Note: the PDK is modified. The flow below ran on ASAP7 with modified .lib files, in which the cells' delays, pin capacitances and power were randomly rescaled. The results are therefore not those of the original ASAP7. The other PDK files (.lef, .gds, wire RC) are unchanged.

$ cat config.mk
export PLATFORM = asap7
export DESIGN_NAME = axi_llc_data_sram_sched
export DESIGN_NICKNAME = d
export VERILOG_FILES = /design/src/rtl/axi_llc_data_sched_pkg.sv /design/src/rtl/axi_llc_data_sched_rsp_buf.sv /design/src/rtl/axi_llc_data_sram_sched.sv
export SDC_FILE = /design/constraint.sdc
export NUM_CORES = 1
export LEC_CHECK = 0
export ABC_AREA = 1
export BUFFER_PORTS_ARGS = -buffer_cell BUFx2_ASAP7_75t_R
export CAP_MARGIN = 15
export CORE_AREA = 0.8 0.8 32.6 32.8
export CORNER = WC
export CTS_BUF_LIST = BUFx2_ASAP7_75t_R
export DETAILED_ROUTE_END_ITERATION = 12
export DIE_AREA = 0 0 33.4 33.6
export GPL_TIMING_DRIVEN = 0
export PLACE_DENSITY = 0.58
export SYNTH_ARGS = -nofsm -noshare
export SYNTH_HDL_FRONTEND = slang
export SYNTH_SLANG_ARGS = --single-unit
export WC_NLDM_LIB_FILES = /design/modified/asap7sc7p5t_AO_RVT_SS_nldm_211120.lib /design/modified/asap7sc7p5t_INVBUF_RVT_SS_nldm_220122.lib /design/modified/asap7sc7p5t_OA_RVT_SS_nldm_211120.lib /design/modified/asap7sc7p5t_SIMPLE_RVT_SS_nldm_211120.lib /design/modified/asap7sc7p5t_SEQ_RVT_SS_nldm_220123.lib
$ cat constraint.sdc
# times in ps, capacitances in fF
create_clock -name clk_i -period 430 [get_ports clk_i]
set_input_delay 21.5 -clock clk_i [delete_from_list [all_inputs] [get_ports clk_i]]
set_output_delay 21.5 -clock clk_i [all_outputs]
set_load 1 [all_outputs]
$ cat src/rtl/axi_llc_data_sched_pkg.sv
// Shared types for the LLC data SRAM scheduler.
// Optional perf counters: AXI_LLC_DATA_SCHED_PERF_EN.
package axi_llc_data_sched_pkg;

    localparam int unsigned DefNumReq    = 3;
    localparam int unsigned DefNumWords  = 1024;
    localparam int unsigned DefDataWidth = 128;
    localparam int unsigned DefByteWidth = 8;
    localparam int unsigned DefLatency   = 1;
    localparam int unsigned DefRspDepth  = 2;

    localparam int unsigned IdWidth     = $clog2(DefNumReq);
    localparam int unsigned CreditWidth = $clog2(DefRspDepth + 1);

    typedef logic [IdWidth-1:0]      id_t;
    typedef logic [DefDataWidth-1:0] data_t;

    typedef struct packed {
        id_t   id;
        data_t rdata;
    } rsp_t;

    function automatic logic [31:0] sat_inc32(input logic [31:0] v,
                                              input logic        en);
        return (en && v != 32'hFFFF_FFFF) ? v + 32'd1 : v;
    endfunction

endpackage

$ cat src/rtl/axi_llc_data_sched_rsp_buf.sv
// Fall-through response FIFO for the LLC data SRAM scheduler.
// Optional perf counters (top only): AXI_LLC_DATA_SCHED_PERF_EN.
module axi_llc_data_sched_rsp_buf
    import axi_llc_data_sched_pkg::*;
#(
    parameter int unsigned Depth = 2,
    parameter type         buf_t = rsp_t
) (
    input  logic clk_i,
    input  logic rst_ni,
    input  logic push_i,
    input  buf_t data_i,
    output logic valid_o,
    input  logic ready_i,
    output buf_t data_o
);

    localparam int unsigned PtrW = (Depth > 1) ? $clog2(Depth) : 1;
    localparam int unsigned CntW = $clog2(Depth + 1);

    buf_t            mem_q [Depth];
    logic [PtrW-1:0] wr_q, wr_d, rd_q, rd_d;
    logic [CntW-1:0] cnt_q, cnt_d;
    logic            empty, full, pop, do_wr, do_rd;

    function automatic logic [PtrW-1:0] wrap_inc(input logic [PtrW-1:0] p);
        return (p == PtrW'(Depth - 1)) ? '0 : p + 1'b1;
    endfunction

    assign empty   = (cnt_q == '0);
    assign full    = (cnt_q == CntW'(Depth));
    assign valid_o = push_i || !empty;
    assign data_o  = empty ? data_i : mem_q[rd_q];
    assign pop     = valid_o && ready_i;
    // An entry that arrives into an empty buffer and leaves at once is never stored.
    assign do_wr   = push_i && !(empty && pop);
    assign do_rd   = pop && !empty;

    always_comb begin
        wr_d  = do_wr ? wrap_inc(wr_q) : wr_q;
        rd_d  = do_rd ? wrap_inc(rd_q) : rd_q;
        cnt_d = cnt_q + CntW'(do_wr) - CntW'(do_rd);
    end

    always_ff @(posedge clk_i) begin
        if (!rst_ni) begin
            wr_q  <= '0;
            rd_q  <= '0;
            cnt_q <= '0;
        end else begin
            wr_q  <= wr_d;
            rd_q  <= rd_d;
            cnt_q <= cnt_d;
        end
    end

    always_ff @(posedge clk_i) begin
        if (do_wr) mem_q[wr_q] <= data_i;
    end

    a_no_overflow: assert property (
        @(posedge clk_i) disable iff (!rst_ni) !(push_i && full));

endmodule

$ cat src/rtl/axi_llc_data_sram_sched.sv
// Round-robin scheduler sharing one LLC data SRAM port among requesters.
// Optional perf counters: AXI_LLC_DATA_SCHED_PERF_EN.
module axi_llc_data_sram_sched
    import axi_llc_data_sched_pkg::*;
#(
    parameter int unsigned NumReq    = DefNumReq,
    parameter int unsigned NumWords  = DefNumWords,
    parameter int unsigned DataWidth = DefDataWidth,
    parameter int unsigned ByteWidth = DefByteWidth,
    parameter int unsigned Latency   = DefLatency,
    parameter int unsigned RspDepth  = DefRspDepth,
    parameter int unsigned AddrWidth = $clog2(NumWords),
    parameter int unsigned BeWidth   = (DataWidth + ByteWidth - 1) / ByteWidth,
    parameter int unsigned IdW       = $clog2(NumReq)
) (
    input  logic                             clk_i,
    input  logic                             rst_ni,
    input  logic [NumReq-1:0]                req_valid_i,
    output logic [NumReq-1:0]                req_ready_o,
    input  logic [NumReq-1:0]                req_we_i,
    input  logic [NumReq-1:0][AddrWidth-1:0] req_addr_i,
    input  logic [NumReq-1:0][DataWidth-1:0] req_wdata_i,
    input  logic [NumReq-1:0][BeWidth-1:0]   req_be_i,
    output logic                             rsp_valid_o,
    input  logic                             rsp_ready_i,
    output logic [IdW-1:0]                   rsp_id_o,
    output logic [DataWidth-1:0]             rsp_rdata_o,
    output logic                             sram_req_o,
    output logic                             sram_we_o,
    output logic [AddrWidth-1:0]             sram_addr_o,
    output logic [DataWidth-1:0]             sram_wdata_o,
    output logic [BeWidth-1:0]               sram_be_o,
    input  logic [DataWidth-1:0]             sram_rdata_i,
    output logic [31:0]                      perf_rd_o,
    output logic [31:0]                      perf_wr_o,
    output logic [31:0]                      perf_stall_o
);

    localparam int unsigned CntW = $clog2(RspDepth + 1);

    typedef logic [IdW-1:0] rid_t;
    typedef struct packed {
        rid_t                 id;
        logic [DataWidth-1:0] rdata;
    } buf_t;

    logic [CntW-1:0]          credits_q, credits_d;
    rid_t                     rr_q, rr_d;
    logic [Latency-1:0]       pipe_vld_q, pipe_vld_d;
    rid_t [Latency-1:0]       pipe_id_q, pipe_id_d;

    logic [NumReq-1:0] eligible;
    logic              credit_ok, gnt_any, gnt, gnt_we, rd_gnt;
    rid_t              gnt_idx;
    logic              buf_valid, pop;
    buf_t              buf_in, buf_out;

    // Credits are registered so rsp_ready_i never reaches req_ready_o.
    assign credit_ok = (credits_q < CntW'(RspDepth));
    assign eligible  = req_valid_i & (req_we_i | {NumReq{credit_ok}});

    always_comb begin
        int unsigned idx;
        rid_t        idx_w;
        idx     = 0;
        idx_w   = '0;
        gnt_any = 1'b0;
        gnt_idx = '0;
        for (int unsigned k = 0; k < NumReq; k++) begin
            idx   = (32'(rr_q) + k) % NumReq;
            idx_w = rid_t'(idx);
            if (!gnt_any && eligible[idx_w]) begin
                gnt_any = 1'b1;
                gnt_idx = idx_w;
            end
        end
    end

    assign gnt    = rst_ni && gnt_any;
    assign gnt_we = req_we_i[gnt_idx];
    assign rd_gnt = gnt && !gnt_we;

    always_comb begin
        req_ready_o = '0;
        if (gnt) req_ready_o[gnt_idx] = 1'b1;
    end

    assign sram_req_o   = gnt;
    assign sram_we_o    = gnt && gnt_we;
    assign sram_addr_o  = gnt ? req_addr_i[gnt_idx]  : '0;
    assign sram_wdata_o = gnt ? req_wdata_i[gnt_idx] : '0;
    assign sram_be_o    = gnt ? req_be_i[gnt_idx]    : '0;

    always_comb begin
        rr_d = rr_q;
        if (gnt) begin
            rr_d = (gnt_idx == rid_t'(NumReq - 1)) ? '0 : gnt_idx + 1'b1;
        end
        pipe_vld_d    = pipe_vld_q;
        pipe_id_d     = pipe_id_q;
        pipe_vld_d[0] = rd_gnt;
        pipe_id_d[0]  = gnt_idx;
        for (int unsigned i = 1; i < Latency; i++) begin
            pipe_vld_d[i] = pipe_vld_q[i-1];
            pipe_id_d[i]  = pipe_id_q[i-1];
        end
        credits_d = credits_q + CntW'(rd_gnt) - CntW'(pop);
    end

    always_ff @(posedge clk_i) begin
        if (!rst_ni) begin
            credits_q  <= '0;
            rr_q       <= '0;
            pipe_vld_q <= '0;
            pipe_id_q  <= '0;
        end else begin
            credits_q  <= credits_d;
            rr_q       <= rr_d;
            pipe_vld_q <= pipe_vld_d;
            pipe_id_q  <= pipe_id_d;
        end
    end

    assign buf_in = '{id: pipe_id_q[Latency-1], rdata: sram_rdata_i};

    axi_llc_data_sched_rsp_buf #(
        .Depth (RspDepth),
        .buf_t (buf_t)
    ) i_rsp_buf (
        .clk_i   (clk_i),
        .rst_ni  (rst_ni),
        .push_i  (pipe_vld_q[Latency-1]),
        .data_i  (buf_in),
        .valid_o (buf_valid),
        .ready_i (rsp_ready_i && rst_ni),
        .data_o  (buf_out)
    );

    assign rsp_valid_o = rst_ni && buf_valid;
    assign pop         = rsp_valid_o && rsp_ready_i;
    assign rsp_id_o    = rst_ni ? buf_out.id    : '0;
    assign rsp_rdata_o = rst_ni ? buf_out.rdata : '0;

`ifdef AXI_LLC_DATA_SCHED_PERF_EN
    logic [31:0] perf_rd_q, perf_rd_d;
    logic [31:0] perf_wr_q, perf_wr_d;
    logic [31:0] perf_stall_q, perf_stall_d;
    logic        stall;

    assign stall = |(req_valid_i & ~req_ready_o);

    always_comb begin
        perf_rd_d    = sat_inc32(perf_rd_q, rd_gnt);
        perf_wr_d    = sat_inc32(perf_wr_q, gnt && gnt_we);
        perf_stall_d = sat_inc32(perf_stall_q, stall);
    end

    always_ff @(posedge clk_i) begin
        if (!rst_ni) begin
            perf_rd_q    <= '0;
            perf_wr_q    <= '0;
            perf_stall_q <= '0;
        end else begin
            perf_rd_q    <= perf_rd_d;
            perf_wr_q    <= perf_wr_d;
            perf_stall_q <= perf_stall_d;
        end
    end

    assign perf_rd_o    = perf_rd_q;
    assign perf_wr_o    = perf_wr_q;
    assign perf_stall_o = perf_stall_q;
`else
    assign perf_rd_o    = '0;
    assign perf_wr_o    = '0;
    assign perf_stall_o = '0;
`endif

endmodule

$ cat asap7_excerpts/config.mk
# Some lines of asap7/config.mk
# A value set with ?= is a default, which the design's own settings replace.
export DONT_USE_CELLS          = *x1p*_ASAP7* *xp*_ASAP7*
export DONT_USE_CELLS          += SDF* ICG*
export IO_PLACER_H             ?= M4
export IO_PLACER_V             ?= M5
export PLACE_DENSITY ?= 0.60
export MIN_ROUTING_LAYER       ?= M2
export MIN_CLK_ROUTING_LAYER   ?= M4
export MAX_ROUTING_LAYER       ?= M7
$ cat asap7_excerpts/tech.lef
# Some lines of asap7/lef/asap7_tech_1x_201209.lef
LAYER M1
  TYPE ROUTING ;
  DIRECTION VERTICAL ;
  PITCH 0.036 ;
  WIDTH 0.018 ;
END M1
LAYER M2
  TYPE ROUTING ;
  DIRECTION HORIZONTAL ;
  WIDTH 0.018 ;
  PITCH 0.045 0.036 ;
END M2
LAYER M3
  TYPE ROUTING ;
  DIRECTION VERTICAL ;
  PITCH 0.036 ;
  WIDTH 0.018 ;
END M3
LAYER M4
  TYPE ROUTING ;
  DIRECTION HORIZONTAL ;
  PITCH 0.048 ;
  WIDTH 0.024 ;
END M4
LAYER M5
  TYPE ROUTING ;
  DIRECTION VERTICAL ;
  PITCH 0.048 ;
  WIDTH 0.024 ;
END M5
LAYER M6
  TYPE ROUTING ;
  DIRECTION HORIZONTAL ;
  PITCH 0.064 ;
  WIDTH 0.032 ;
END M6
LAYER M7
  TYPE ROUTING ;
  DIRECTION VERTICAL ;
  PITCH 0.064 ;
  WIDTH 0.032 ;
  TYPE ROUTING ;
  DIRECTION VERTICAL ;
END M7
# Some lines of asap7/lef/asap7sc7p5t_28_R_1x_220121a.lef
SITE asap7sc7p5t
  CLASS CORE ;
  SIZE 0.054 BY 0.270 ;
END asap7sc7p5t
$ cat asap7_excerpts/setRC.tcl
# Some lines of asap7/setRC.tcl
# kohm/um and fF/um, for estimates until the routed wires are extracted.
set_layer_rc -layer M2 -resistance 4.62311E-02 -capacitance 1.84542E-01
set_layer_rc -layer M3 -resistance 3.63251E-02 -capacitance 1.53955E-01
set_layer_rc -layer M4 -resistance 2.03083E-02 -capacitance 1.89434E-01
set_layer_rc -layer M5 -resistance 1.93005E-02 -capacitance 1.71593E-01
set_layer_rc -layer M6 -resistance 1.18619E-02 -capacitance 1.76146E-01
set_layer_rc -layer M7 -resistance 1.25311E-02 -capacitance 1.47030E-01
set_wire_rc -signal -resistance 3.23151E-02 -capacitance 1.73323E-01
set_wire_rc -clock -resistance 5.13971E-02 -capacitance 1.44549E-01
$ cat asap7_excerpts/modified/cells.lib
/* modified .lib (not the original values) */
/* An excerpt, not the whole library; the values are the modified ones that the flow read. Cells:
   for some kinds of gate, the type with the most instances after synthesis of run 1. Some cells of
   the worst setup path after layout of run 1 are included. Some of that path's arcs have their
   delay table, with only the index points near the path's slews and loads. Of an arc's conditions,
   only those that set its delay on the path are kept. The other tables are samples, cut to their
   first index points. All files have the units and conditions of the first. Other cells, attributes
   and tables are omitted. */
/* /design/modified/asap7sc7p5t_AO_RVT_SS_nldm_211120.lib (modified) */
library (asap7sc7p5t_AO_RVT_SS_nldm_211120) {
  delay_model : table_lookup;
  capacitive_load_unit (1,ff);
  leakage_power_unit : "1pW";
  time_unit : "1ps";
  voltage_unit : "1V";
  input_threshold_pct_fall : 50;
  input_threshold_pct_rise : 50;
  nom_voltage : 0.63;
  output_threshold_pct_fall : 50;
  output_threshold_pct_rise : 50;
  slew_lower_threshold_pct_fall : 10;
  slew_lower_threshold_pct_rise : 10;
  slew_upper_threshold_pct_fall : 90;
  slew_upper_threshold_pct_rise : 90;
  lu_table_template (delay_template_7x7_x1) {
    variable_1 : input_net_transition;
    variable_2 : total_output_net_capacitance;
  }
  cell (AO21x1_ASAP7_75t_R) {
    area : 0.08748;
    leakage_power () {
      value : 813.741;
    }
    pin (Y) {
      direction : output;
      function : "(A1 * A2) + (B)";
      max_capacitance : 46.08;
    }
    pin (A1) {
      direction : input;
      capacitance : 0.41675;
    }
    pin (A2) {
      direction : input;
      capacitance : 0.427884;
    }
    pin (B) {
      direction : input;
      capacitance : 0.428604;
    }
  }
  cell (AO32x1_ASAP7_75t_R) {
    area : 0.11664;
    pin (Y) {
      direction : output;
      function : "(A1 * A2 * A3) + (B1 * B2)";
      max_capacitance : 46.08;
      timing () {
        related_pin : "B1";
        timing_sense : positive_unate;
        timing_type : combinational;
        when : "(A1 * A2 * !A3 * B2)";
        cell_fall (delay_template_7x7_x1) {
          index_1 ("10, 20");
          index_2 ("1.44, 2.88");
          values ( \
            "40.5532, 47.7636", \
            "42.7817, 50.0036" \
          );
        }
      }
    }
    pin (A1) {
      direction : input;
      capacitance : 0.378252;
    }
    pin (A2) {
      direction : input;
      capacitance : 0.310112;
    }
    pin (A3) {
      direction : input;
      capacitance : 0.349235;
    }
    pin (B1) {
      direction : input;
      capacitance : 0.336468;
    }
    pin (B2) {
      direction : input;
      capacitance : 0.302206;
    }
  }
}
/* /design/modified/asap7sc7p5t_INVBUF_RVT_SS_nldm_220122.lib (modified) */
library (asap7sc7p5t_INVBUF_RVT_SS_nldm_211120) {
  lu_table_template (delay_template_7x7_x1) {
    variable_1 : input_net_transition;
    variable_2 : total_output_net_capacitance;
  }
  power_lut_template (power_template_7x7_x1) {
    variable_1 : input_transition_time;
    variable_2 : total_output_net_capacitance;
  }
  cell (BUFx2_ASAP7_75t_R) {
    area : 0.0729;
    leakage_power () {
      value : 1263.55;
    }
    pin (Y) {
      direction : output;
      function : "A";
      max_capacitance : 92.16;
      internal_power () {
        related_pin : "A";
        rise_power (power_template_7x7_x1) {
          index_1 ("5, 10");
          index_2 ("1.44, 2.88, 5.76");
          values ( \
            "0.0848991, 0.088766, 0.0917922", \
            "0.0837254, 0.0874628, 0.0905212" \
          );
        }
      }
    }
    pin (A) {
      direction : input;
      capacitance : 0.38494;
    }
  }
  cell (BUFx6f_ASAP7_75t_R) {
    area : 0.1458;
    pin (Y) {
      direction : output;
      function : "A";
      max_capacitance : 184.32;
      timing () {
        related_pin : "A";
        timing_sense : positive_unate;
        timing_type : combinational;
        cell_fall (delay_template_7x7_x1) {
          index_1 ("20, 40, 80, 160");
          index_2 ("5.76, 11.52, 23.04");
          values ( \
            "20.9251, 24.5948, 31.0916", \
            "25.4125, 29.0629, 35.5366", \
            "32.1648, 36.033, 42.656", \
            "41.1022, 45.2394, 52.1284" \
          );
        }
      }
    }
    pin (A) {
      direction : input;
      capacitance : 0.850622;
    }
  }
  cell (INVx1_ASAP7_75t_R) {
    area : 0.04374;
    leakage_power () {
      value : 657.657;
    }
    pin (Y) {
      direction : output;
      function : "!A";
      max_capacitance : 46.08;
      timing () {
        related_pin : "A";
        timing_sense : negative_unate;
        timing_type : combinational;
        cell_rise (delay_template_7x7_x1) {
          index_1 ("20, 40, 80");
          index_2 ("1.44, 2.88, 5.76");
          values ( \
            "18.2262, 26.6772, 43.4101", \
            "24.4118, 33.5843, 50.3656", \
            "32.7614, 45.4308, 64.19" \
          );
        }
      }
    }
    pin (A) {
      direction : input;
      capacitance : 0.520889;
    }
  }
}
/* /design/modified/asap7sc7p5t_OA_RVT_SS_nldm_211120.lib (modified) */
library (asap7sc7p5t_OA_RVT_SS_nldm_211120) {
  lu_table_template (delay_template_7x7_x1) {
    variable_1 : input_net_transition;
    variable_2 : total_output_net_capacitance;
  }
  cell (OA21x2_ASAP7_75t_R) {
    area : 0.10206;
    leakage_power () {
      value : 1123.06;
    }
    pin (Y) {
      direction : output;
      function : "(A1 * B) + (A2 * B)";
      max_capacitance : 92.16;
      timing () {
        related_pin : "A2";
        timing_sense : positive_unate;
        timing_type : combinational;
        cell_fall (delay_template_7x7_x1) {
          index_1 ("5, 10, 20");
          index_2 ("1.44, 2.88");
          values ( \
            "35.2636, 40.3932", \
            "36.3862, 41.5215", \
            "39.0398, 44.18" \
          );
        }
      }
    }
    pin (A1) {
      direction : input;
      capacitance : 0.461705;
    }
    pin (A2) {
      direction : input;
      capacitance : 0.488632;
    }
    pin (B) {
      direction : input;
      capacitance : 0.478447;
    }
  }
}
/* /design/modified/asap7sc7p5t_SIMPLE_RVT_SS_nldm_211120.lib (modified) */
library (asap7sc7p5t_SIMPLE_RVT_SS_nldm_211120) {
  lu_table_template (delay_template_7x7_x1) {
    variable_1 : input_net_transition;
    variable_2 : total_output_net_capacitance;
  }
  power_lut_template (power_template_7x7_x1) {
    variable_1 : input_transition_time;
    variable_2 : total_output_net_capacitance;
  }
  cell (AND2x2_ASAP7_75t_R) {
    area : 0.08748;
    leakage_power () {
      value : 1580.92;
    }
    pin (Y) {
      direction : output;
      function : "(A * B)";
      max_capacitance : 92.16;
      timing () {
        related_pin : "A";
        timing_sense : positive_unate;
        timing_type : combinational;
        cell_rise (delay_template_7x7_x1) {
          index_1 ("5, 10");
          index_2 ("1.44, 2.88, 5.76");
          values ( \
            "27.4817, 32.992, 42.6975", \
            "28.8665, 34.3742, 44.0864" \
          );
        }
      }
    }
    pin (A) {
      direction : input;
      capacitance : 0.322197;
    }
    pin (B) {
      direction : input;
      capacitance : 0.353079;
    }
  }
  cell (NAND2x1_ASAP7_75t_R) {
    area : 0.08748;
    leakage_power () {
      value : 489.552;
    }
    pin (Y) {
      direction : output;
      function : "(!A) + (!B)";
      max_capacitance : 46.08;
      timing () {
        related_pin : "B";
        timing_sense : negative_unate;
        timing_type : combinational;
        cell_fall (delay_template_7x7_x1) {
          index_1 ("20, 40");
          index_2 ("0.72, 1.44, 2.88");
          values ( \
            "13.6523, 17.3212, 23.6727", \
            "17.6222, 22.6604, 30.5918" \
          );
        }
      }
    }
    pin (A) {
      direction : input;
      capacitance : 0.934148;
    }
    pin (B) {
      direction : input;
      capacitance : 0.933688;
    }
  }
  cell (NOR2x1_ASAP7_75t_R) {
    area : 0.08748;
    leakage_power () {
      value : 676.265;
    }
    pin (Y) {
      direction : output;
      function : "(!A * !B)";
      max_capacitance : 46.08;
      internal_power () {
        related_pin : "B";
        rise_power (power_template_7x7_x1) {
          index_1 ("5, 10, 20");
          index_2 ("0.72, 1.44, 2.88");
          values ( \
            "0.0895315, 0.0908345, 0.09155", \
            "0.087131, 0.088694, 0.0900015", \
            "0.0851945, 0.086466, 0.088418" \
          );
        }
      }
    }
    pin (A) {
      direction : input;
      capacitance : 0.921401;
    }
    pin (B) {
      direction : input;
      capacitance : 0.936541;
    }
  }
  cell (NOR2x2_ASAP7_75t_R) {
    area : 0.1458;
    pin (Y) {
      direction : output;
      function : "(!A * !B)";
      max_capacitance : 92.16;
      timing () {
        related_pin : "B";
        timing_sense : negative_unate;
        timing_type : combinational;
        cell_fall (delay_template_7x7_x1) {
          index_1 ("40, 80");
          index_2 ("5.76, 11.52, 23.04");
          values ( \
            "31.7123, 44.812, 70.9517", \
            "43.3037, 59.0225, 85.1647" \
          );
        }
      }
    }
    pin (A) {
      direction : input;
      capacitance : 1.77393;
    }
    pin (B) {
      direction : input;
      capacitance : 1.88868;
    }
  }
  cell (OR3x1_ASAP7_75t_R) {
    area : 0.08748;
    leakage_power () {
      value : 841.218;
    }
    pin (Y) {
      direction : output;
      function : "(A) + (B) + (C)";
      max_capacitance : 46.08;
      timing () {
        related_pin : "A";
        timing_sense : positive_unate;
        timing_type : combinational;
        cell_rise (delay_template_7x7_x1) {
          index_1 ("5, 10");
          index_2 ("0.72, 1.44, 2.88");
          values ( \
            "15.2081, 19.0609, 26.4436", \
            "16.5868, 20.4586, 27.876" \
          );
        }
      }
    }
    pin (A) {
      direction : input;
      capacitance : 0.400901;
    }
    pin (B) {
      direction : input;
      capacitance : 0.372959;
    }
    pin (C) {
      direction : input;
      capacitance : 0.37334;
    }
  }
  cell (TIELOx1_ASAP7_75t_R) {
    area : 0.04374;
    leakage_power () {
      value : 0.983164;
    }
    pin (L) {
      direction : output;
      function : "0";
    }
  }
  cell (XOR2x2_ASAP7_75t_R) {
    area : 0.16038;
    leakage_power () {
      value : 1711.6;
    }
    pin (Y) {
      direction : output;
      function : "(A * !B) + (!A * B)";
      max_capacitance : 92.16;
      timing () {
        related_pin : "A";
        timing_sense : positive_unate;
        timing_type : combinational;
        when : "!B";
        cell_rise (delay_template_7x7_x1) {
          index_1 ("5, 10");
          index_2 ("1.44, 2.88");
          values ( \
            "21.3818, 25.3338", \
            "22.3246, 26.2682" \
          );
        }
      }
    }
    pin (A) {
      direction : input;
      capacitance : 0.847255;
    }
    pin (B) {
      direction : input;
      capacitance : 0.901156;
    }
  }
}
/* /design/modified/asap7sc7p5t_SEQ_RVT_SS_nldm_220123.lib (modified) */
library (asap7sc7p5t_SEQ_RVT_SS_nldm_220123) {
  lu_table_template (delay_template_7x7) {
    variable_1 : input_net_transition;
    variable_2 : total_output_net_capacitance;
  }
  power_lut_template (passive_power_template_7x1) {
    variable_1 : input_transition_time;
  }
  cell (DFFHQNx1_ASAP7_75t_R) {
    area : 0.2916;
    leakage_power () {
      value : 1605.6;
    }
    pin (QN) {
      direction : output;
      function : "IQN";
      max_capacitance : 46.08;
      timing () {
        related_pin : "CLK";
        timing_sense : non_unate;
        timing_type : rising_edge;
        cell_rise (delay_template_7x7) {
          index_1 ("5, 10, 20");
          index_2 ("1.44, 2.88, 5.76");
          values ( \
            "53.5743, 62.3328, 77.1106", \
            "54.8355, 63.5981, 78.3734", \
            "57.4083, 66.1676, 80.9487" \
          );
        }
      }
    }
    pin (CLK) {
      direction : input;
      capacitance : 0.343911;
      internal_power () {
        when : "(!D * !QN)";
        fall_power (passive_power_template_7x1) {
          index_1 ("5, 10, 20");
          values ( \
            "0.297859, 0.296471, 0.293767" \
          );
        }
      }
    }
    pin (D) {
      direction : input;
      capacitance : 0.404039;
    }
    ff (IQN,IQNN) {
      clocked_on : "CLK";
      next_state : "!D";
    }
  }
}
(results with the modified .lib)
The excerpt's cells in the synthesized netlist of run 1
Cells by type
  BUFx2: count 824, total area 60.070 sq um
  NOR2x1: count 406, total area 35.517 sq um
  AO21x1: count 394, total area 34.467 sq um
  DFFHQNx1: count 272, total area 79.315 sq um
  OA21x2: count 155, total area 15.819 sq um
  AO32x1: count 154, total area 17.963 sq um
  OR3x1: count 154, total area 13.472 sq um
  INVx1: count 146, total area 6.386 sq um
  NAND2x1: count 134, total area 11.722 sq um
  BUFx6f: count 8, total area 1.166 sq um
  XOR2x2: count 5, total area 0.802 sq um
  AND2x2: count 4, total area 0.350 sq um
  NOR2x2: count 3, total area 0.437 sq um
  TIELOx1: count 1, total area 0.044 sq um
  types not in the excerpt (21): count 203, total area 22.774 sq um
  total: count 2863, total area 300.304 sq um

Worst setup path after layout of run 1, arc by arc
Extracted parasitics: loads include the wires, and delays are computed at the effective capacitance, not at the whole load.
Start of the path
  path type: reg2out
  launch clock arrival: 91.5 ps
Arcs
  DFFHQNx1: arc CLK to QN, edge in and out rise to rise, wire delay to the input 0.0 ps, slew at the input 19.7 ps, fanout 3, load capacitance 3.49 fF, cell delay 69.0 ps, arrival at the output 160.5 ps
  OAI21x1: arc A1 to Y, edge in and out rise to fall, wire delay to the input 0.6 ps, slew at the input 48.1 ps, fanout 4, load capacitance 2.55 fF, cell delay 28.3 ps, arrival at the output 189.4 ps
  INVx1: arc A to Y, edge in and out fall to rise, wire delay to the input 0.2 ps, slew at the input 33.7 ps, fanout 2, load capacitance 1.78 fF, cell delay 24.5 ps, arrival at the output 214.1 ps
  NAND2x1: arc B to Y, edge in and out rise to fall, wire delay to the input 0.2 ps, slew at the input 31.0 ps, fanout 2, load capacitance 1.51 fF, cell delay 20.6 ps, arrival at the output 234.8 ps
  NAND2x1: arc B to Y, edge in and out fall to rise, wire delay to the input 0.1 ps, slew at the input 23.2 ps, fanout 1, load capacitance 1.18 fF, cell delay 21.6 ps, arrival at the output 256.5 ps
  AO31x2: arc A1 to Y, edge in and out rise to rise, wire delay to the input 0.1 ps, slew at the input 28.9 ps, fanout 2, load capacitance 5.49 fF, cell delay 42.2 ps, arrival at the output 298.8 ps
  NOR2x2: arc B to Y, edge in and out rise to fall, wire delay to the input 2.1 ps, slew at the input 41.6 ps, fanout 5, load capacitance 6.87 fF, cell delay 34.1 ps, arrival at the output 335.1 ps
  BUFx6f: arc A to Y, edge in and out fall to fall, wire delay to the input 2.0 ps, slew at the input 42.1 ps, fanout 7, load capacitance 13.10 fF, cell delay 29.0 ps, arrival at the output 366.0 ps
  BUFx6f: arc A to Y, edge in and out fall to fall, wire delay to the input 3.5 ps, slew at the input 23.4 ps, fanout 10, load capacitance 6.86 fF, cell delay 22.0 ps, arrival at the output 391.5 ps
  OA21x2: arc A2 to Y, edge in and out fall to fall, wire delay to the input 0.5 ps, slew at the input 13.1 ps, fanout 1, load capacitance 0.55 fF, cell delay 34.0 ps, arrival at the output 426.0 ps
  AO32x1: arc B1 to Y, edge in and out fall to fall, wire delay to the input 0.0 ps, slew at the input 12.9 ps, fanout 1, load capacitance 2.78 fF, cell delay 47.7 ps, arrival at the output 473.7 ps
  BUFx3: arc A to Y, edge in and out fall to fall, wire delay to the input 0.5 ps, slew at the input 32.8 ps, fanout 1, load capacitance 0.47 fF, cell delay 21.0 ps, arrival at the output 495.2 ps
  BUFx2: arc A to Y, edge in and out fall to fall, wire delay to the input 0.0 ps, slew at the input 6.5 ps, fanout 1, load capacitance 1.31 fF, cell delay 18.0 ps, arrival at the output 513.2 ps
At the end point
  arrival time: 513.4 ps
  required time: 408.5 ps
  path slack: -104.9 ps

(results with the modified .lib)
==> results of run 1 <==
## power by group through the flow
stage	clock network (mW)	logic (mW)	registers, mW
floorplan	0	1.80	0.949
global placement	0	2.50	0.962
detailed placement	0	2.50	0.964
CTS	0.293	2.80	0.954
global route	0.318	3.05	0.973
finish	0.286	2.90	0.954
## path summary, 6_finish.rpt
kind                                           from                                 to  slack (ps)  depth (start not counted)
setup reg to reg            credits_q[1]$_SDFF_PN0_            credits_q[0]$_SDFF_PN0_          -6                         15
hold reg to reg   i_rsp_buf.mem_q[0][128]$_DFFE_PP_  i_rsp_buf.mem_q[0][128]$_DFFE_PP_          53                          1
hold / removal                    sram_rdata_i[127]  i_rsp_buf.mem_q[1][127]$_DFFE_PP_          16                          5
setup / recovery            credits_q[1]$_SDFF_PN0_                  sram_wdata_o[112]        -105                         12
## per-layer routing
metal  GRT usage  part of all wire
M7             0                 0
M6             0           0.00043
M5        0.0701             0.091
M4        0.0800              0.14
M3         0.271              0.44
M2         0.273              0.32
## area by class of cell
class | instances | area, um^2
clock inverter | 12 | 0.671
inverter | 152 | 6.97
multi-input combinational | 1573 | 150
tap | 296 | 8.63
timing repair buffer | 1432 | 114
clock buffer | 82 | 5.98
tie | 96 | 4.20
fill | 5673 | 576
sequential | 272 | 79.3
buffer | 797 | 65.5
## what timing repair did
action                                  CTS  global route
endpoints found under the hold margin   259            40
pin swaps                               105            68
setup buffers                            31            21
gates resized for setup                 353           201
endpoints found under the setup margin  411           370
gates cloned                              5             4
hold buffers                            459            31
## placed cells by master, fill, tap and decap left out, drive strengths merged
| cell type | instances |
|---|---|
| AND2 | 6 |
| AO21 | 395 |
| XNOR2 | 2 |
| AND4 | 1 |
| XOR2 | 5 |
| OR5 | 2 |
| OA211 | 128 |
| DFFHQN | 272 |
| TIELO | 96 |
| OA21 | 155 |
| AOI22 | 1 |
| OAI21 | 6 |
| OR2 | 2 |
| OR3 | 154 |
| AOI221 | 1 |
| AOI21 | 10 |
| INV | 164 |
| NOR2 | 409 |
| AO31 | 1 |
| AND3 | 4 |
| NAND3 | 1 |
| AOI211 | 1 |
| BUF | 2311 |
| NAND2 | 135 |
| AO32 | 154 |
## metrics by stage
step                      setup TNS, ps  utilization  std cells  hold WS (ps)
after global routing             -18168        0.430       4712        0.0111
after detailed placement          -8647        0.373       4142          53.9
after global placement            -8461        0.373       4142          53.2
final                            -13879        0.430       4712          15.5
after floorplan                       0            -       2958          48.6
after CTS                        -13840        0.423       4683        0.0401
## sequential cells by signal, indices dropped and copies added (netlist names), named ones only
register / cells
i_rsp_buf.cnt_q: 2
i_rsp_buf.wr_q: 1
pipe_vld_q: 1
pipe_id_q: 2
i_rsp_buf.rd_q: 1
rr_q: 2
credits_q: 2
i_rsp_buf.mem_q: 260
## kinds of logic after synthesis
group                  synth area share
other                          0.000146
AO/OA/AOI/OAI                     0.286
flip-flops                        0.264
AND/OR/NAND/NOR                   0.210
buffers and inverters             0.236
XOR/XNOR                        0.00374
## worst register-to-register path: stages, from the launching register on
cell	delay, ps
DFFHQNx1	69
OAI21x1	38
INVx1	26
NAND2x1	26
NAND2x1	19
AO31x2	35
NOR2x2	37
BUFx6f	23
BUFx6f	13
AOI21x1	10
AOI21x1	21
BUFx3	23
NAND2x2	12
XOR2x2	28
AO21x1	32
NOR2x2	13
==> results.json, run 1 <==
{
  "cp_max_fo": 10,
  "ir_worst_vdd_mv": 2.94,
  "required_ps": 409,
  "sequentialPowerShare": 0.231,
  "netlist_area_um2": 300,
  "p_comb_frac": 0.700,
  "synth_largest_area_cell": "DFFHQNx1",
  "rsz0062_at_grt": "yes",
  "grt_overflow": 0,
  "ys.warnings.count": 1,
  "slowest_delay_ps": 69,
  "m2_length_um": 4510,
  "num-nets-final": 4981,
  "clk_latency_ps": 92,
  "initial_core_util": 0.297,
  "seq_area_frac_synth": 0.264,
  "place_congestion": 0.697,
  "leakagePower_nw": 3550,
  "startpoint_type": "flop",
  "die_y_um": 33.6,
  "clkPwrFrac": 0.069,
  "cellPowerDensity_nw_per_um2": 9500,
  "critical_path_buf_inv_count": 5,
  "vias_per_cell": 6.76,
  "path_class": "reg2out",
  "synth_cell_types": 35,
  "dr.first_iter.drc_count": 566,
  "critical-path-slowest-cell": "DFFHQNx1",
  "hp-class": "in2reg",
  "die_x_um": 33.4,
  "port_buffers": 888,
  "area_delta_synth_final_pct": 45.0,
  "arrival_ps": 513,
  "skew_ps": 6.49,
  "setup_ws_ps": -105,
  "drive_gt1_frac": 0.596,
  "grt_max_degree": 17,
  "core_area_um2": 1010,
  "cell_internal_pwr_mw": 2.23,
  "async_reset_ff_frac": 0,
  "crit_chain": "OAI21x1 > INVx1 > NAND2x1 > NAND2x1 > AO31x2 > NOR2x2 > BUFx6f > BUFx6f > OA21x2 > AO32x1 > BUFx3 > BUFx2",
  "hold_viol": 0,
  "max-clock-path-buffers": 3,
  "first_pass_iters": 4,
  "p_total_mw": 4.14,
  "wl_um": 13900,
  "relSlewSlack": 0.737,
  "cts.sinks": 272,
  "endpoint_kind": "output pin",
  "finalCritPeriodShare": 1.24,
  "clock-root-buffer": "BUFx2",
  "grt_use_total": 0.141,
  "ys_ff_latch": 272,
  "synth_area_per_cell_um2": 0.105,
  "synth_top_flop_cell": "DFFHQNx1",
  "wl_m4_um": 2000,
  "drcViolationCount": 0,
  "dp_hpwl_um": 11100,
  "synthTopCellsByCount": "824 x BUFx2, 406 x NOR2x1, 394 x AO21x1, 272 x DFFHQNx1, 155 x OA21x2",
  "status": "finished with violations",
  "m3WireLength_um": 6100,
  "grt_pass1_wl_um": 18600,
  "n_antenna_cell": 0,
  "switching_share": 0.460,
  "ant_nets": 0,
  "violations": "setup timing",
  "path_clk_slew_ps": 20,
  "num_rows": 118,
  "drv_slew": 0,
  "fin_crit_ps": 535,
  "critical-path-top-delay-family": "compound AO/OA/AOI/OAI gates",
  "grt_pass1_vias": 28956,
  "cts_tree": "built",
  "setup_viol": 159,
  "max_freq_mhz": 1870,
  "cts-htree-levels": 2,
  "netlist_instances": 2863,
  "cts_buffers": 58,
  "dieArea_um2": 1120,
  "wl_per_cell_um": 2.95,
  "io_pins": 985,
  "worst_pin_slew_ps": 84.1,
  "yosys-top-cells-area": "DFFHQNx1 26%, BUFx2 20%, NOR2x1 12%",
  "p_sw_mw": 1.90,
  "vias": 31864,
  "dp_slack_ps": -70.8,
  "final_area_um2": 435,
  "synth_top_area_share": 0.264,
  "place_area_um2": 378,
  "synth.most_common_cell": "BUFx2",
  "maxCapViolCount": 0
}
Power figures use the tool's default switching activity.
==> inputs of run 2 (changes only) <==
--- a/config.mk
+++ b/config.mk
@@ -5,16 +5,16 @@
 export SDC_FILE = /design/constraint.sdc
 export NUM_CORES = 1
 export LEC_CHECK = 0
-export ABC_AREA = 1
+export ABC_AREA = 0
 export BUFFER_PORTS_ARGS = -buffer_cell BUFx2_ASAP7_75t_R
 export CAP_MARGIN = 15
-export CORE_AREA = 0.8 0.8 32.6 32.8
+export CORE_AREA = 0.8 0.8 32.8 33
 export CORNER = WC
 export CTS_BUF_LIST = BUFx2_ASAP7_75t_R
 export DETAILED_ROUTE_END_ITERATION = 12
-export DIE_AREA = 0 0 33.4 33.6
+export DIE_AREA = 0 0 33.6 33.8
 export GPL_TIMING_DRIVEN = 0
-export PLACE_DENSITY = 0.58
+export PLACE_DENSITY = 0.54
 export SYNTH_ARGS = -nofsm -noshare
 export SYNTH_HDL_FRONTEND = slang
 export SYNTH_SLANG_ARGS = --single-unit
(results with the modified .lib)
==> results.json, run 2 <==
{
  "io_pins": 985,
  "synth_cell_types": 28,
  "top_register": "i_rsp_buf.mem_q",
  "required_ps": 409,
  "num-nets-final": 4821,
  "reg2regPathDepth": 9,
  "port_buffers": 887,
  "synthSimpleGateAreaFrac": 0.215,
  "ir_worst_vdd_mv": 2.01,
  "n_antenna_cell": 0,
  "arrival_ps": 453,
  "worst_path_most_repeated_cell": "BUFx6f",
  "critical_path_buf_inv_count": 6,
  "synth_comb_area_leader": "compound AO/OA/AOI/OAI gates",
  "sequentialPowerShare": 0.349,
  "grt_overflow": 0,
  "violations": "setup timing",
  "synth_compound_area_frac": 0.298,
  "synth_fa_ha_area_frac": 0.000457,
  "initial_core_util": 0.279,
  "ant_nets": 0,
  "switching_share": 0.385,
  "setup_ws_ps": -44.9,
  "cts.sinks": 272,
  "p_comb_frac": 0.537,
  "seq_area_frac_synth": 0.276,
  "p_total_mw": 2.57,
  "relSlewSlack": 0.659,
  "place_congestion": 0.713,
  "hp-start": "sram_rdata_i[3]",
  "netlist_area_um2": 287,
  "fin_crit_ps": 475,
  "grt_use_total": 0.147,
  "final_cell_mix": "1876 x BUFx2, 540 x AO21x1, 366 x AND2x2, 272 x DFFHQNx1, 156 x AO32x1",
  "clkPwrFrac": 0.114,
  "timing.rr.end": "i_rsp_buf.mem_q[1][49]$_DFFE_PP_",
  "dp_hpwl_um": 11900,
  "vias": 30971,
  "die_x_um": 33.6,
  "endpoint_kind": "output pin",
  "async_reset_ff_frac": 0,
  "reg2reg_slack_ps": 29,
  "finalCritPeriodShare": 1.10,
  "hp-class": "in2reg",
  "num_rows": 119,
  "drive_gt1_frac": 0.647,
  "slowest_delay_ps": 53,
  "clock-root-buffer": "BUFx2",
  "synthTopCellsByCount": "725 x BUFx2, 541 x AO21x1, 424 x AND2x2, 272 x DFFHQNx1, 156 x AO32x1",
  "cts-htree-levels": 2,
  "leakagePower_nw": 3800,
  "path_class": "reg2out",
  "synth.most_common_cell": "BUFx2",
  "core_area_um2": 1030,
  "yosys-top-cells-area": "DFFHQNx1 28%, BUFx2 18%, AO21x1 16%",
  "holdWs_ps": 17.8,
  "critical-path-top-delay-family": "compound AO/OA/AOI/OAI gates",
  "synth_largest_area_cell": "DFFHQNx1",
  "synth_xor_area_frac": 0.00224,
  "cell_internal_pwr_mw": 1.58,
  "ys.warnings.count": 1,
  "wl_um": 14600,
  "synth_top_flop_cell": "DFFHQNx1",
  "worst_pin_slew_ps": 109,
  "crit_chain": "BUFx6f > OA21x2 > OA21x2 > NOR2x2 > BUFx6f > BUFx12f > BUFx12f > BUFx6f > AND2x4 > AO21x1 > AO32x1 > BUFx6f",
  "startpoint_type": "flop",
  "whs_endpoint": "i_rsp_buf.mem_q[0][3]$_DFFE_PP_",
  "layout_commonest_cell": "BUFx2",
  "first_pass_iters": 4,
  "synth_top_area_share": 0.276,
  "status": "finished with violations",
  "clk_latency_ps": 101,
  "grt_max_degree": 17,
  "wl_per_cell_um": 3.21,
  "vias_per_cell": 6.79,
  "area_delta_synth_final_pct": 48.1,
  "cts_buffers": 58,
  "netlist_instances": 2717,
  "dr.first_iter.drc_count": 588,
  "grt_pass1_vias": 27706,
  "ys_ff_latch": 272,
  "max_freq_mhz": 2110,
  "p_sw_uw": 992,
  "worst_hold_path.num_cells": 6,
  "hold_viol": 0,
  "r2r_start": "i_rsp_buf.cnt_q[0]$_SDFF_PN0_",
  "dieArea_um2": 1140,
  "setup_viol": 227,
  "setup-tns-final_ps": -6453,
  "cellPowerDensity_nw_per_um2": 6060,
  "rsz0062_at_grt": "yes",
  "path_clk_slew_ps": 18,
  "cts_tree": "built",
  "cp_max_fo": 8,
  "die_y_um": 33.8,
  "largest_register_ffs": 260,
  "max-clock-path-buffers": 3,
  "grt_pass1_wl_um": 19200,
  "synth_area_per_cell_um2": 0.106,
  "critical-path-slowest-cell": "DFFHQNx1",
  "skew_ps": 17.3,
  "drv_slew": 0,
  "drcViolationCount": 0,
  "maxCapViolCount": 0
}
## run 2: changes by cell type after synthesis, moves of 4 or more
cell,delta
AND2x2,+420
AO21x1,+147
AOI21x1,-6
BUFx2,-99
BUFx3,-30
BUFx6f,-5
INVx1,-8
INVx2,-4
NAND2x1,+6
NOR2x1,-274
OA211x2,+7
OA21x2,-138
OR3x1,-154
XOR2x2,-4
## run 2: layout make-up
type                            count  area (um^2)
Tie cell                           96         4.20
Sequential cell                   272         79.3
Clock inverter                     19        0.977
Tap cell                          298         8.69
Timing Repair Buffer             1430          113
Clock buffer                       83         6.05
Inverter                          138         6.05
Buffer                            650         54.7
Fill cell                        5819          602
Multi-Input combinational cell   1576          152
## run 2: cells by family after synthesis
family	after synthesis
other	1
AND/OR/NAND/NOR	705
flip-flops	272
adder cells (fa/ha/maj)	1
XOR/XNOR	4
buffers and inverters	868
AO/OA/AOI/OAI	866
## run 2: repair_timing
action,4_1_cts,5_1_grt
setup buffers,12,4
gates cloned,8,3
gates resized for setup,412,207
endpoints found under the setup margin,288,287
hold buffers,394,122
endpoints found under the hold margin,262,130
pin swaps,78,77
## run 2: how the worst max path moves through the flow
| stage | from | end | slack [ps] | cells past startpoint |
|---|---|---|---|---|
| floorplan | rr_q[0]$_SDFFE_PN0P_ | sram_be_o[0] | 78 | 8 |
| global placement | rr_q[0]$_SDFFE_PN0P_ | sram_wdata_o[124] | 2 | 10 |
| detailed placement | rr_q[0]$_SDFFE_PN0P_ | sram_wdata_o[124] | 3 | 10 |
| CTS | credits_q[1]$_SDFF_PN0_ | sram_wdata_o[127] | -55 | 9 |
| global route | credits_q[1]$_SDFF_PN0_ | sram_wdata_o[102] | -75 | 10 |
| finish | credits_q[1]$_SDFF_PN0_ | sram_wdata_o[7] | -45 | 12 |
## run 2: routing by layer
| layer | vias up | global-route usage | wire length, um |
|---|---|---|---|
| M4 | 739 | 0.114 | 2690 |
| M5 | 22 | 0.0730 | 1300 |
| M3 | 2542 | 0.248 | 5690 |
| M6 | 8 | 0.0100 | 102 |
| M2 | 16093 | 0.293 | 4880 |
| M1 | 11567 | - | - |
| M7 | - | 0 | 0 |
## run 2: metrics by stage
stage | setup WS [ps] | util | instance area, um^2 | cells
after floorplan | 77.8 | - | 291 | 2812
after global placement | 2.44 | 0.355 | 364 | 3997
after detailed placement | 3.25 | 0.355 | 364 | 3997
after CTS | -55.0 | 0.401 | 411 | 4476
after global routing | -75.1 | 0.414 | 425 | 4562
final | -44.9 | 0.414 | 425 | 4562
## run 2: power groups by stage
stage          registers, mW  clock network, mW  logic, mW
2_1_floorplan          0.894                  0      0.867
3_3_place_gp           0.905                  0       1.16
3_5_place_dp           0.905                  0       1.16
4_1_cts                0.898              0.301       1.34
5_1_grt                0.912              0.327       1.47
6_report               0.898              0.294       1.38
## run 2: worst min-delay path: cells and delay by family
kind,cells,cell delay (ps)
buffers and inverters,5,86
AO/OA/AOI/OAI,1,23
==> inputs of run 3 (changes only) <==
--- a/config.mk
+++ b/config.mk
@@ -8,11 +8,11 @@
 export ABC_AREA = 0
 export BUFFER_PORTS_ARGS = -buffer_cell BUFx2_ASAP7_75t_R
 export CAP_MARGIN = 15
-export CORE_AREA = 0.8 0.8 32.8 33
+export CORE_AREA = 0.8 0.8 32.6 32.8
 export CORNER = WC
 export CTS_BUF_LIST = BUFx2_ASAP7_75t_R
 export DETAILED_ROUTE_END_ITERATION = 12
-export DIE_AREA = 0 0 33.6 33.8
+export DIE_AREA = 0 0 33.4 33.6
 export GPL_TIMING_DRIVEN = 0
 export PLACE_DENSITY = 0.54
 export SYNTH_ARGS = -nofsm -noshare
==> constraint.sdc (replaced) <==
# times in ps, capacitances in fF
create_clock -name clk_i -period 610 [get_ports clk_i]
set_input_delay 30.5 -clock clk_i [delete_from_list [all_inputs] [get_ports clk_i]]
set_output_delay 30.5 -clock clk_i [all_outputs]
set_load 1 [all_outputs]
(results with the modified .lib)
==> results.json, run 3 (synthesis results as in run 2) <==
{
  "cts_tree": "built",
  "dp_hpwl_um": 11700,
  "cts.sinks": 272,
  "grt_use_total": 0.146,
  "hp-start": "req_we_i[2]",
  "worst_pin_slew_ps": 167,
  "cts_hold_buf": 322,
  "die_x_um": 33.4,
  "path_class": "reg2out",
  "final_cell_mix": "2125 x BUFx2, 541 x AO21x1, 424 x AND2x2, 272 x DFFHQNx1, 156 x AO32x1",
  "setup-tns-final_ps": 0,
  "wl_um": 14300,
  "clk_latency_ps": 100,
  "dp_slack_ps": 168,
  "top_register": "i_rsp_buf.mem_q",
  "dp_cells": 3995,
  "wl_m4_um": 2650,
  "num_rows": 118,
  "dieArea_um2": 1120,
  "drive_gt1_frac": 0.644,
  "dr.first_iter.drc_count": 675,
  "grt_overflow": 0,
  "holdWs_ps": 13.1,
  "cts_buffers": 59,
  "grt_pass1_wl_um": 18900,
  "ctsResizeCount": 0,
  "cp_max_fo": 10,
  "n_antenna_cell": 0,
  "max_freq_mhz": 1830,
  "vias_per_cell": 6.75,
  "skew_ps": 16.5,
  "first_pass_iters": 4,
  "final_area_um2": 402,
  "path_clk_slew_ps": 19,
  "m2_length_um": 4630,
  "m3WireLength_um": 5450,
  "whs_endpoint": "pipe_vld_q$_SDFF_PN0_",
  "ir_worst_vdd_mv": 1.28,
  "setup_viol": 0,
  "required_ps": 580,
  "area_delta_synth_final_pct": 40.3,
  "drcViolationCount": 0,
  "vias": 30505,
  "endpoint_kind": "output pin",
  "leakagePower_nw": 3320,
  "place_area_um2": 364,
  "grt_pass1_vias": 27268,
  "ant_nets": 0,
  "port_buffers": 887,
  "initial_core_util": 0.284,
  "clock-root-buffer": "BUFx2",
  "io_pins": 985,
  "grt_max_degree": 18,
  "die_y_um": 33.6,
  "fin_cells": 4520,
  "largest_register_ffs": 260,
  "setup_ws_ps": 64.3,
  "relSlewSlack": 0.478,
  "rsz0062_at_grt": "no",
  "worst_hold_path.num_cells": 5,
  "hp-class": "in2reg",
  "startpoint_type": "flop",
  "layout_commonest_cell": "BUFx2",
  "arrival_ps": 515,
  "finalCritPeriodShare": 0.895,
  "status": "finished, final reports clean",
  "fin_crit_ps": 546,
  "fillers": 5848,
  "cts_setup_buffers": 0,
  "drv_slew": 0,
  "reg2reg_slack_ps": 219,
  "wl_per_cell_um": 3.17,
  "cellPowerDensity_nw_per_um2": 4280,
  "hold_viol": 0,
  "max-clock-path-buffers": 3,
  "post-route-util": 0.398,
  "num-nets-final": 4781,
  "core_area_um2": 1010,
  "maxCapViolCount": 0,
  "p_total_mw": 1.72,
  "reg2regPathDepth": 9,
  "cts-htree-levels": 2,
  "r2r_start": "i_rsp_buf.cnt_q[0]$_SDFF_PN0_",
  "place_congestion": 0.701,
  "timing.rr.end": "i_rsp_buf.mem_q[1][91]$_DFFE_PP_"
}
==> run 3: cell count changes in the layout (fill, tap and decap cells not counted), sizes merged <==
cell and change:
BUF -33, INV -7
==> run 3: power by group <==
group	internal, mW	switching [mW]
Combinational	0.448	0.428
Sequential	0.527	0.105
Clock	0.0733	0.138
==> run 3: worst max-delay path by stage <==
| stage | depth (start not counted) | slack [ps] | end | startpoint |
|---|---|---|---|---|
| 4_1_cts | 10 | 56 | sram_wdata_o[45] | rr_q[0]$_SDFFE_PN0P_ |
| 3_5_place_dp | 10 | 168 | sram_wdata_o[45] | rr_q[0]$_SDFFE_PN0P_ |
| 2_1_floorplan | 8 | 249 | sram_be_o[0] | rr_q[0]$_SDFFE_PN0P_ |
| 3_3_place_gp | 10 | 173 | sram_wdata_o[45] | rr_q[0]$_SDFFE_PN0P_ |
| 5_1_grt | 10 | 32 | sram_addr_o[6] | rr_q[0]$_SDFFE_PN0P_ |
| 6_report | 10 | 64 | sram_wdata_o[49] | rr_q[0]$_SDFFE_PN0P_ |
==> run 3: layer usage <==
metal / vias to the layer above / track usage / part of all wire
M7: - / 0.00199 / 0.0017
M6: 10 / 0.0113 / 0.0081
M5: 20 / 0.0862 / 0.10
M4: 783 / 0.120 / 0.19
M3: 2483 / 0.240 / 0.38
M2: 15721 / 0.278 / 0.32
M1: 11488 / - / -
==> run 3: cell type report <==
| cell class | instances | area, um^2 | share of cell area |
|---|---|---|---|
| Tie cell | 96 | 4.20 | 0.0104 |
| Clock buffer | 91 | 6.63 | 0.0165 |
| Clock inverter | 12 | 0.671 | 0.00167 |
| Multi-Input combinational cell | 1576 | 148 | 0.368 |
| Buffer | 730 | 53.5 | 0.133 |
| Timing Repair Buffer | 1309 | 95.4 | 0.237 |
| Inverter | 138 | 6.04 | 0.0150 |
| Sequential cell | 272 | 79.3 | 0.197 |
| Tap cell | 296 | 8.63 | 0.0215 |
==> run 3: worst max-delay path, cell delays in order (launching register included) <==
cell and delay, ps:
DFFHQNx1 71, OA211x2 74, OA21x2 42, NOR2x1 21
BUFx2 35, BUFx2 33, AND2x2 32, AO21x1 17
AO32x1 46, BUFx2 23, BUFx2 16
